--- src/rtl/gate_equiv_sequencer.sv ---
// Exhaustive truth-table sweep over two N-input, 1-output implementations of one function.
// It drives every minterm, waits SETTLE cycles, samples both outputs, then reports mismatches.
//
//  state  | meaning
//  -------+-----------------------------------------------------------
//  IDLE   | waiting for start; results of the last sweep are held
//  DRIVE  | stim = m, settle counter runs down from SETTLE
//  SAMPLE | stim = m, capture out_a/out_b into the tables, count mismatches
//  DONE   | one-cycle done pulse, pass valid, then back to IDLE
module gate_equiv_sequencer #(
  parameter int N      = 2,
  parameter int SETTLE = 1
) (
  input  logic              clk,
  input  logic              rst_n,
  input  logic              start_i,
  output logic [N-1:0]      stim_o,
  input  logic              out_a_i,
  input  logic              out_b_i,
  output logic              busy_o,
  output logic              done_o,
  output logic              pass_o,
  output logic [N:0]        err_count_o,
  output logic              first_err_valid_o,
  output logic [N-1:0]      first_err_m_o,
  output logic [(1<<N)-1:0] tt_a_o,
  output logic [(1<<N)-1:0] tt_b_o
);

  localparam int NM = 1 << N;
  localparam int CW = (SETTLE < 2) ? 1 : $clog2(SETTLE + 1);

  localparam logic [1:0] S_IDLE   = 2'd0;
  localparam logic [1:0] S_DRIVE  = 2'd1;
  localparam logic [1:0] S_SAMPLE = 2'd2;
  localparam logic [1:0] S_DONE   = 2'd3;

  localparam logic [N-1:0]  M_LAST   = {N{1'b1}};
  localparam logic [CW-1:0] CNT_INIT = CW'(SETTLE);
  localparam logic [CW-1:0] CNT_ONE  = CW'(1);

  logic [1:0]    state_q, state_d;
  logic [N-1:0]  m_q, m_d;
  logic [CW-1:0] cnt_q, cnt_d;
  logic [NM-1:0] tt_a_q, tt_a_d;
  logic [NM-1:0] tt_b_q, tt_b_d;
  logic [N:0]    err_q, err_d;
  logic          fev_q, fev_d;
  logic [N-1:0]  fem_q, fem_d;
  logic          pass_q, pass_d;
  logic          mismatch;

  assign mismatch = out_a_i ^ out_b_i;

  always_comb begin
    state_d = state_q;
    m_d     = m_q;
    cnt_d   = cnt_q;
    tt_a_d  = tt_a_q;
    tt_b_d  = tt_b_q;
    err_d   = err_q;
    fev_d   = fev_q;
    fem_d   = fem_q;
    pass_d  = pass_q;

    case (state_q)
      S_IDLE: begin
        if (start_i) begin
          tt_a_d  = '0;
          tt_b_d  = '0;
          err_d   = '0;
          fev_d   = 1'b0;
          fem_d   = '0;
          pass_d  = 1'b0;
          m_d     = '0;
          cnt_d   = CNT_INIT;
          state_d = S_DRIVE;
        end
      end

      S_DRIVE: begin
        cnt_d = cnt_q - CNT_ONE;
        if (cnt_q == CNT_ONE) begin
          state_d = S_SAMPLE;
        end
      end

      S_SAMPLE: begin
        tt_a_d[m_q] = out_a_i;
        tt_b_d[m_q] = out_b_i;
        if (mismatch) begin
          err_d = err_q + 1'b1;
          if (!fev_q) begin
            fem_d = m_q;
            fev_d = 1'b1;
          end
        end
        // last minterm found by compare so m never has to wrap
        if (m_q == M_LAST) begin
          pass_d  = (err_d == '0);
          state_d = S_DONE;
        end else begin
          m_d     = m_q + 1'b1;
          cnt_d   = CNT_INIT;
          state_d = S_DRIVE;
        end
      end

      S_DONE: begin
        state_d = S_IDLE;
      end

      default: begin
        state_d = S_IDLE;
      end
    endcase
  end

  always_ff @(posedge clk or negedge rst_n) begin
    if (!rst_n) begin
      state_q <= S_IDLE;
      m_q     <= '0;
      cnt_q   <= '0;
      tt_a_q  <= '0;
      tt_b_q  <= '0;
      err_q   <= '0;
      fev_q   <= 1'b0;
      fem_q   <= '0;
      pass_q  <= 1'b0;
    end else begin
      state_q <= state_d;
      m_q     <= m_d;
      cnt_q   <= cnt_d;
      tt_a_q  <= tt_a_d;
      tt_b_q  <= tt_b_d;
      err_q   <= err_d;
      fev_q   <= fev_d;
      fem_q   <= fem_d;
      pass_q  <= pass_d;
    end
  end

  // stimulus bus parks at zero outside the sweep proper
  assign stim_o            = (state_q == S_DRIVE || state_q == S_SAMPLE) ? m_q : '0;
  assign busy_o            = (state_q != S_IDLE);
  assign done_o            = (state_q == S_DONE);
  assign pass_o            = pass_q;
  assign err_count_o       = err_q;
  assign first_err_valid_o = fev_q;
  assign first_err_m_o     = fem_q;
  assign tt_a_o            = tt_a_q;
  assign tt_b_o            = tt_b_q;

endmodule
--- config.mk ---
export PLATFORM = ihp-sg13g2
export DESIGN_NAME = gate_equiv_sequencer
export DESIGN_NICKNAME = d
export VERILOG_FILES = /design/src/rtl/gate_equiv_sequencer.sv
export SDC_FILE = /design/constraint.sdc
export NUM_CORES = 1
export LEC_CHECK = 0
export BUFFER_PORTS_ARGS = -buffer_cell sg13g2_buf_2
export CORE_UTILIZATION = 23
export DETAILED_ROUTE_END_ITERATION = 6
export GPL_TIMING_DRIVEN = 0
export PLACE_DENSITY = 0.45
export SKIP_CTS_REPAIR_TIMING = 1
export SLEW_MARGIN = 20
export SYNTH_ARGS = -nofsm -noshare
export SYNTH_HDL_FRONTEND = slang
export SYNTH_SLANG_ARGS = --single-unit
--- constraint.sdc ---
create_clock -name clk -period 1.1 [get_ports clk]
set_input_delay 0.055 -clock clk [delete_from_list [all_inputs] [get_ports clk]]
set_output_delay 0.055 -clock clk [all_outputs]
set_load 0.03 [all_outputs]
==> results of run 1 <==
-- metrics by stage --
stage                     utilization [%]  setup WS (ns)
after floorplan                         -          0.153
after global placement               27.3         0.0348
after detailed placement             27.9         -0.330
after CTS                            28.9         -0.352
after global routing                 30.0         0.0223
final                                30.0         0.0960
-- worst paths after layout --
| check | from | end | cells past startpoint |
|---|---|---|---|
| max in group asynchronous | rst_n | state_q[0] | 2 |
| setup / recovery | state_q[1] | tt_b_o[3] | 7 |
| hold / removal | start_i | m_q[1] | 2 |
| hold reg to reg | tt_a_o[3] | tt_a_o[3] | 2 |
| setup reg to reg | state_q[1] | tt_b_o[3] | 7 |
| min in group asynchronous | rst_n | tt_b_o[0] | 2 |
-- registers in the layout, summed over array words and instances, names as in the netlist --
| name | cells |
|---|---|
| tt_a_o | 4 |
| first_err_valid_o | 1 |
| tt_b_o | 4 |
| state_q | 2 |
| cnt_q | 1 |
| pass_o | 1 |
| err_count_o | 3 |
| first_err_m_o | 2 |
| m_q | 2 |
-- cells in the final DEF, fill, tap and decap left out --
cell type / n
buf_16: 1
dfrbpq_2: 1
o21ai_1: 17
a21oi_1: 6
and2_1: 6
nand2_2: 2
dfrbpq_1: 19
and3_1: 1
inv_1: 12
nor4_1: 1
xor2_1: 2
a21o_1: 1
nand3b_1: 1
buf_1: 7
buf_8: 2
nor2_1: 7
mux2_1: 5
buf_4: 5
nand2b_1: 1
nand3_1: 7
buf_2: 24
nand2_1: 10
nor2b_2: 1
nand2b_2: 1
a22oi_1: 3
-- worst max-delay path, delay by kind of cell (launching register included) --
| family | cells | cell delay (ns) |
|---|---|---|
| buffers and inverters | 4 | 0.36 |
| AND/OR/NAND/NOR | 2 | 0.23 |
| flip-flops | 1 | 0.22 |
| AO/OA/AOI/OAI | 1 | 0.06 |
-- cell type report --
type                            count  area (um^2)  area share (%)
Buffer                              1         23.6            1.08
Multi-Input combinational cell     72          709            32.4
Clock buffer                        5         72.6            3.31
Timing Repair Buffer               33          337            15.4
Inverter                           12         65.3            2.98
Sequential cell                    20          982            44.8
-- logic make-up after synthesis --
family | Yosys count | synth area share, %
AND/OR/NAND/NOR | 38 | 18.1
AO/OA/AOI/OAI | 27 | 14.2
flip-flops | 20 | 54.8
buffers and inverters | 15 | 6.19
multiplexers | 5 | 5.08
XOR/XNOR | 2 | 1.62
-- power breakdown --
group          switching (mW)  internal [mW]  total, mW
clock network           0.169          0.167      0.336
registers               0.125           1.33       1.45
logic                   0.568          0.400      0.967
-- metal layers --
layer | routed length, um | up-vias | GRT usage [%]
Metal1 | - | 449 | -
Metal2 | 1820 | 369 | 7.70
Metal3 | 1830 | 4 | 6.24
Metal4 | 10 | 0 | 0
Metal5 | 0 | - | 0
==> metrics, run 1 <==
most frequent cell after synthesis=dfrbpq_1; Initial Utilization=24.5%; Slew @ Worst Pin=0.348 ns; Placer Congestion=~0.48; Clock Latency Late Sink=0.19 ns; total number of vias=822; share of the synthesized area in the top cell type=54.8%; Port Buffers=23; CORE AREA=around 7300 um^2; Chip Width=roughly 120 um; maximum fanout along the worst path=8; synth cell count leaders=20 x dfrbpq_1, 17 x o21ai_1, 12 x inv_1, 11 x nand2_1; fin area=2190 um^2; max-fanout violation count=0; synth top area cells=dfrbpq_1 55%, o21ai_1 8.6%, mux2_1 5.1%, nand2_1 4.5%, inv_1 3.7%; CP Launch Type=register; sequence of cells on the critical path=buf_16, nor2b_2, buf_8, nand3_1, buf_8, buf_1, o21ai_1; total track usage=3.45%; Max Root-Sink Buffers=2; Crit path largest cell delay=0.22 ns; worst-case clock skew=0.00538 ns; vias per std cell=5.75; drt initial violations=39; Final setup viols=0; Pleak=327 nW; Clock Root Buffer=buf_4; first-pass GRT wire length=5.76 mm; clk sink count=20; synthesis warning total=1; max cap viols=0; Crit path required time=1.16 ns; Slew headroom=86.1%; Netlist Area Pre-Place=1790 um^2; # fillers=between 500 and 600; VDD IR-drop max=~0.0067 V; slowest CP cell=dfrbpq_2; worst reg2reg setup slack=0.1 ns; Area growth syn-to-layout=22.5%; final cycle utilization of the critical path=between 90% and 100%; Post-DP HPWL=2.80 mm; sequential area share after synthesis=54.8%; setup TNS=0 ns; Syn Inst Count=107; Netlist cell types=21; Final Hold Fails=0; n_diodes=0; Hold Crit Class=input port to register; Reg clk slew, reported paths=0.04 ns; vias in the first global route=between 800 and 900; CP Data Arrival Time=1.07 ns; std cell rows=22; CTS Buf Count=5; Yosys top cell by area=dfrbpq_1; Max Freq=996 MHz; syn_nets=112; Pwr Total=2.76 mW; Routed Antenna Nets=0; Clock H-tree levels=2; maximum number of pins on one net before global-route repair=9; unrepaired setup endpoints after global routing=no; GR Overflow Total=0; Avg Synthesized Cell Area=approximately 17 um^2; pwr/cell area=1260 nW/um^2; critical path's most frequent cell=buf_8; Final Critical Period=1.00 ns; Final nets=150; layout cell share with drive strength beyond 1=around a quarter; status=completed; CTS tree=built; Max Slew Vio Count=0; DRT Wirelength=around 3.7 mm; placed cell count=136; routed len/inst=25.6 um; DP Area=2040 um^2; IO Count=24; fin cells=143; Die Area=15200 um^2; DIE HEIGHT=123 um; # DRC=0; worst hold margin=0.0307 ns; Well Taps=0; DR pass1 iterations=4; Worst setup EP type=register; Crit Path Class=register to register; antenna violations before repair=0; Seq cells post-synth=20; ys flop type=dfrbpq_1
Power figures use the tool's default switching activity.
==> run 2, diff against run 1 <==
==> constraint.sdc (replaced) <==
create_clock -name clk -period 1.1 [get_ports clk]
set_input_delay 0.22 -clock clk [delete_from_list [all_inputs] [get_ports clk]]
set_output_delay 0.22 -clock clk [all_outputs]
set_load 0.03 [all_outputs]
==> metrics, run 2 (synthesized netlist as in run 1, its figures left out) <==
maximum number of pins on one net before global-route repair=9; Slew @ Worst Pin=roughly 0.25 ns; routed len/inst=approximately 25 um; Logic pwr share=37.6%; n_diodes=0; placed cell count=136; Reg clk slew, reported paths=0.04 ns; layout cell share with drive strength beyond 1=27.3%; total number of vias=866; DR pass1 iterations=4; CTS tree=built; Crit path required time=about 0.88 ns; Clock Power Share=11.6%; total track usage=roughly 3.4%; Area growth syn-to-layout=29.6%; net load switching power=891 uW; slowest CP cell=dfrbpq_2; Max Slew Vio Count=0; DIE HEIGHT=123 um; CP Launch Type=register; sequence of cells on the critical path=buf_8, nand2b_2, nand2_2, and2_1, buf_4; IO Count=24; Slew headroom=90.1%; Routed Antenna Nets=0; clk sink count=20; Well Taps=0; sequential power share=50.8%; vias in the first global route=891; internal power=1.98 mW; drt initial violations=59; max cap viols=0; CTS Buf Count=5; Crit Path Class=register to primary output; max-fanout violation count=0; sw frac=31.0%; CORE AREA=7300 um^2; pwr/cell area=1240 nW/um^2; std cell rows=22; Clock Root Buffer=buf_4; setup TNS=0 ns; DRT Wirelength=3.78 mm; Post-DP HPWL=between 2 and 3 mm; commonest cells after routing, fill and taps aside=22 x buf_2, 18 x dfrbpq_1, 17 x o21ai_1, 17 x buf_1, 11 x inv_1; Pleak=~320 nW; GR Overflow Total=0; status=completed; maximum fanout along the worst path=8; worst-case clock skew=roughly 0.0042 ns; Crit path largest cell delay=about 0.19 ns; Clock Latency Late Sink=0.19 ns; Final nets=161; fin area=2320 um^2; Initial Utilization=24.5%; Final setup viols=0; Worst setup EP type=primary output; final cycle utilization of the critical path=between 90% and 100%; Max Root-Sink Buffers=2; Placer Congestion=0.484; first-pass GRT wire length=5.76 mm; VDD IR-drop max=0.0102 V; Final Critical Period=1.06 ns; Die Area=approximately 15000 um^2; Max Freq=about 950 MHz; fin cells=154; Final Hold Fails=0; Final Util=31.7%; Hold Crit Class=input port to register; Port Buffers=23; commonest non-fill, non-tap cell in the layout=buf_2; unrepaired setup endpoints after global routing=yes; # DRC=0; vias per std cell=5.62; DP Area=2040 um^2; Clock H-tree levels=2; CP Data Arrival Time=0.84 ns; Chip Width=123 um; antenna violations before repair=0
[run 2: changes by cell type in the layout (fill, tap and decap cells not counted), sizes merged]
cell	change
buf	+11
[run 2: stage by stage]
stage               setup WS (ns)  hold WS, ns  total power, mW
floorplan                   0.153        0.283             2.05
detailed placement         -0.330        0.280             2.38
CTS                        -0.352        0.183             2.72
global route              -0.0247        0.193             3.04
global placement           -0.115        0.278             2.34
finish                     0.0431        0.195             2.87
[run 2: worst paths after layout]
kind,start,end,slack [ns],cells past startpoint
min in group asynchronous,rst_n,tt_b_o[0],0.36,2
hold / removal,start_i,m_q[1],0.20,2
setup / recovery,state_q[0],stim_o[0],0.04,5
hold reg to reg,tt_a_o[3],tt_a_o[3],0.29,2
setup reg to reg,state_q[1],cnt_q,0.09,7
max in group asynchronous,rst_n,cnt_q,0.59,2
[run 2: routing by layer]
metal	part of all wire [%]	wire length [um]	vias to the layer above	global-route usage, %
Metal5	0	0	-	0
Metal4	0.19	7	0	0
Metal3	49	1860	3	6.24
Metal2	51	1910	393	7.70
Metal1	-	-	470	-
[run 2: final cells by class]
| class | instances | area (um^2) |
|---|---|---|
| fillers | 510 | 4990 |
| flip-flops and latches | 20 | 983 |
| multi-input cells | 72 | 717 |
| repair buffers | 44 | 454 |
| clock buffers | 5 | 72.6 |
| inverters | 12 | 67.1 |
| plain buffers | 1 | 23.6 |
[run 2: power groups by stage]
stage	clock [mW]	sequential [mW]	combinational, mW
2_1_floorplan	0	1.60	0.449
3_3_place_gp	0	1.47	0.875
3_5_place_dp	0	1.46	0.920
4_1_cts	0.347	1.45	0.923
5_1_grt	0.382	1.49	1.18
6_report	0.332	1.46	1.08
[run 2: worst max-delay path, delay by kind of cell, from the launching register on]
kind,cells,cell delay [ns]
buffers and inverters,2,0.19
flip-flops,1,0.19
AND/OR/NAND/NOR,3,0.27
==> run 3, diff against run 2 <==
ABC_AREA = 1   (was unset)
REMOVE_ABC_BUFFERS = 1   (was unset)
SKIP_CTS_REPAIR_TIMING = unset   (was 1)
==> metrics, run 3 <==
total track usage=3.60%; Crit Path Class=register to primary output; CP Launch Type=register; Post-CTS Hold Fix Bufs=0; Die Area=15100 um^2; most frequent cell after synthesis=nand2_1; pwr/cell area=1330 nW/um^2; Hold Crit Class=input port to register; std cell rows=22; synth cell count leaders=27 x nand2_1, 20 x dfrbpq_1, 14 x inv_1, 14 x o21ai_1, 10 x nand3_1; Final nets=165; Port Buffers=23; Slew @ Worst Pin=0.237 ns; Max Freq=977 MHz; VDD IR-drop max=0.00596 V; Max Root-Sink Buffers=2; Worst setup EP type=primary output; max cap viols=0; DIE HEIGHT=123 um; CP Data Arrival Time=roughly 0.8 ns; Syn Inst Count=117; synthesis warning total=1; Crit path required time=0.88 ns; Post-DP HPWL=2.85 mm; DR pass1 iterations=4; share of the synthesized area in the top cell type=55.0%; maximum number of pins on one net before global-route repair=9; max-fanout violation count=0; Max Slew Vio Count=0; worst hold margin=0.255 ns; CTS tree=built; GR Overflow Total=0; total number of vias=905; Yosys top cell by area=dfrbpq_1; synth top area cells=dfrbpq_1 55%, nand2_1 11%, o21ai_1 7.1%, nand3_1 5.1%, inv_1 4.3%; Final Hold Fails=0; IO Count=24; first-pass GRT wire length=5.82 mm; Chip Width=between 100 and 150 um; vias per std cell=about 5.7; sequential area share after synthesis=55.0%; drt initial violations=55; Pwr Total=2.95 mW; Area growth syn-to-layout=24.9%; status=completed; final cycle utilization of the critical path=93.1%; Clock Latency Late Sink=between 0.15 and 0.2 ns; maximum fanout along the worst path=7; Netlist cell types=21; Initial Utilization=24.5%; CORE AREA=7260 um^2; Well Taps=0; Final setup viols=0; Final Util=between 30% and 40%; layout cell share with drive strength beyond 1=25.3%; Seq cells post-synth=20; Reg clk slew, reported paths=0.04 ns; Avg Synthesized Cell Area=between 15 and 20 um^2; # DRC=0; Netlist Area Pre-Place=approximately 1800 um^2; Clock H-tree levels=2; Routed Antenna Nets=0; vias in the first global route=950; routed len/inst=between 20 and 25 um; clk sink count=20; n_diodes=0; worst-case clock skew=0.00338 ns; Final Critical Period=approximately 1.0 ns; Slew headroom=90.5%; CTS Buf Count=5; commonest non-fill, non-tap cell in the layout=nand2_1; DRT Wirelength=~3.7 mm; Placer Congestion=0.475; antenna violations before repair=0; Pleak=323 nW; ys flop type=dfrbpq_1; Clock Root Buffer=buf_4; commonest cells after routing, fill and taps aside=27 x nand2_1, 23 x buf_2, 18 x dfrbpq_1, 14 x inv_1, 14 x o21ai_1
run 3: cell count changes in the layout (fill, tap and decap cells not counted), sizes merged, moves of 2 or more:
cell	previous run	this run
mux2	5	0
and2	6	2
buf	50	42
nand4	0	3
a22oi	3	1
nand3	7	10
nand2	12	28
inv	12	16
o21ai	17	14
run 3: cells by family after synthesis:
logic type / synth area share (%)
AOI/OAI and AO/OA: 11.0
buffers and inverters: 6.01
and+or+nand+nor: 26.4
DFF: 55.0
xor gates and xnor gates: 1.63
run 3: what timing repair did:
item,in CTS,in global routing
setup buffers,0,9
setup endpoints to repair,2,6
pin swaps,0,1
resized for setup,4,10
run 3: area by class of cell:
type / count / area [um^2]
Inverter: 16 / 105
Multi-Input combinational cell: 80 / 706
Fill cell: 499 / 5040
Timing Repair Buffer: 37 / 359
Sequential cell: 20 / 983
Clock buffer: 5 / 72.6
run 3: critical path, cell delays in order, from the launching register on:
cell and delay, ns:
dfrbpq_2 0.20, inv_4 0.03, nor2_2 0.08, buf_8 0.10
inv_8 0.03, a21oi_2 0.07, buf_8 0.10
run 3: power by group:
part           internal, mW  total [mW]  switching [mW]
sequential             1.37        1.49           0.123
combinational         0.435        1.13           0.692
clock                 0.167       0.331           0.163
total                  1.97        2.95           0.978
run 3: path summary, 6_finish.rpt:
| check | start | end | slack (ns) | depth (start not counted) |
|---|---|---|---|---|
| worst max-delay path | state_q[1] | stim_o[0] | 0.08 | 6 |
| worst min-delay path | out_b_i | tt_b_o[1] | 0.25 | 3 |
| worst max register to register | state_q[1] | tt_b_o[1] | 0.08 | 10 |
| worst min register to register | cnt_q | state_q[0] | 0.29 | 1 |
| max in group asynchronous | rst_n | m_q[0] | 0.43 | 3 |
| min in group asynchronous | rst_n | tt_b_o[3] | 0.36 | 2 |
run 3: per-layer routing:
| layer | track usage, % | wire length, um |
|---|---|---|
| Metal5 | 0 | 0 |
| Metal4 | 0 | 65 |
| Metal3 | 6.15 | 1780 |
| Metal2 | 8.53 | 1900 |
run 3: per-stage QoR:
stage	cell area (um^2)	setup WS (ns)	TNS (ns)	std cells
after global routing	2230	-0.00866	-0.00866	158
after detailed placement	2020	0.0143	0	144
after CTS	2110	0.00313	0	149
final	2230	0.0763	0	158
after floorplan	1770	0.196	0	116
after global placement	1980	0.0257	0	139
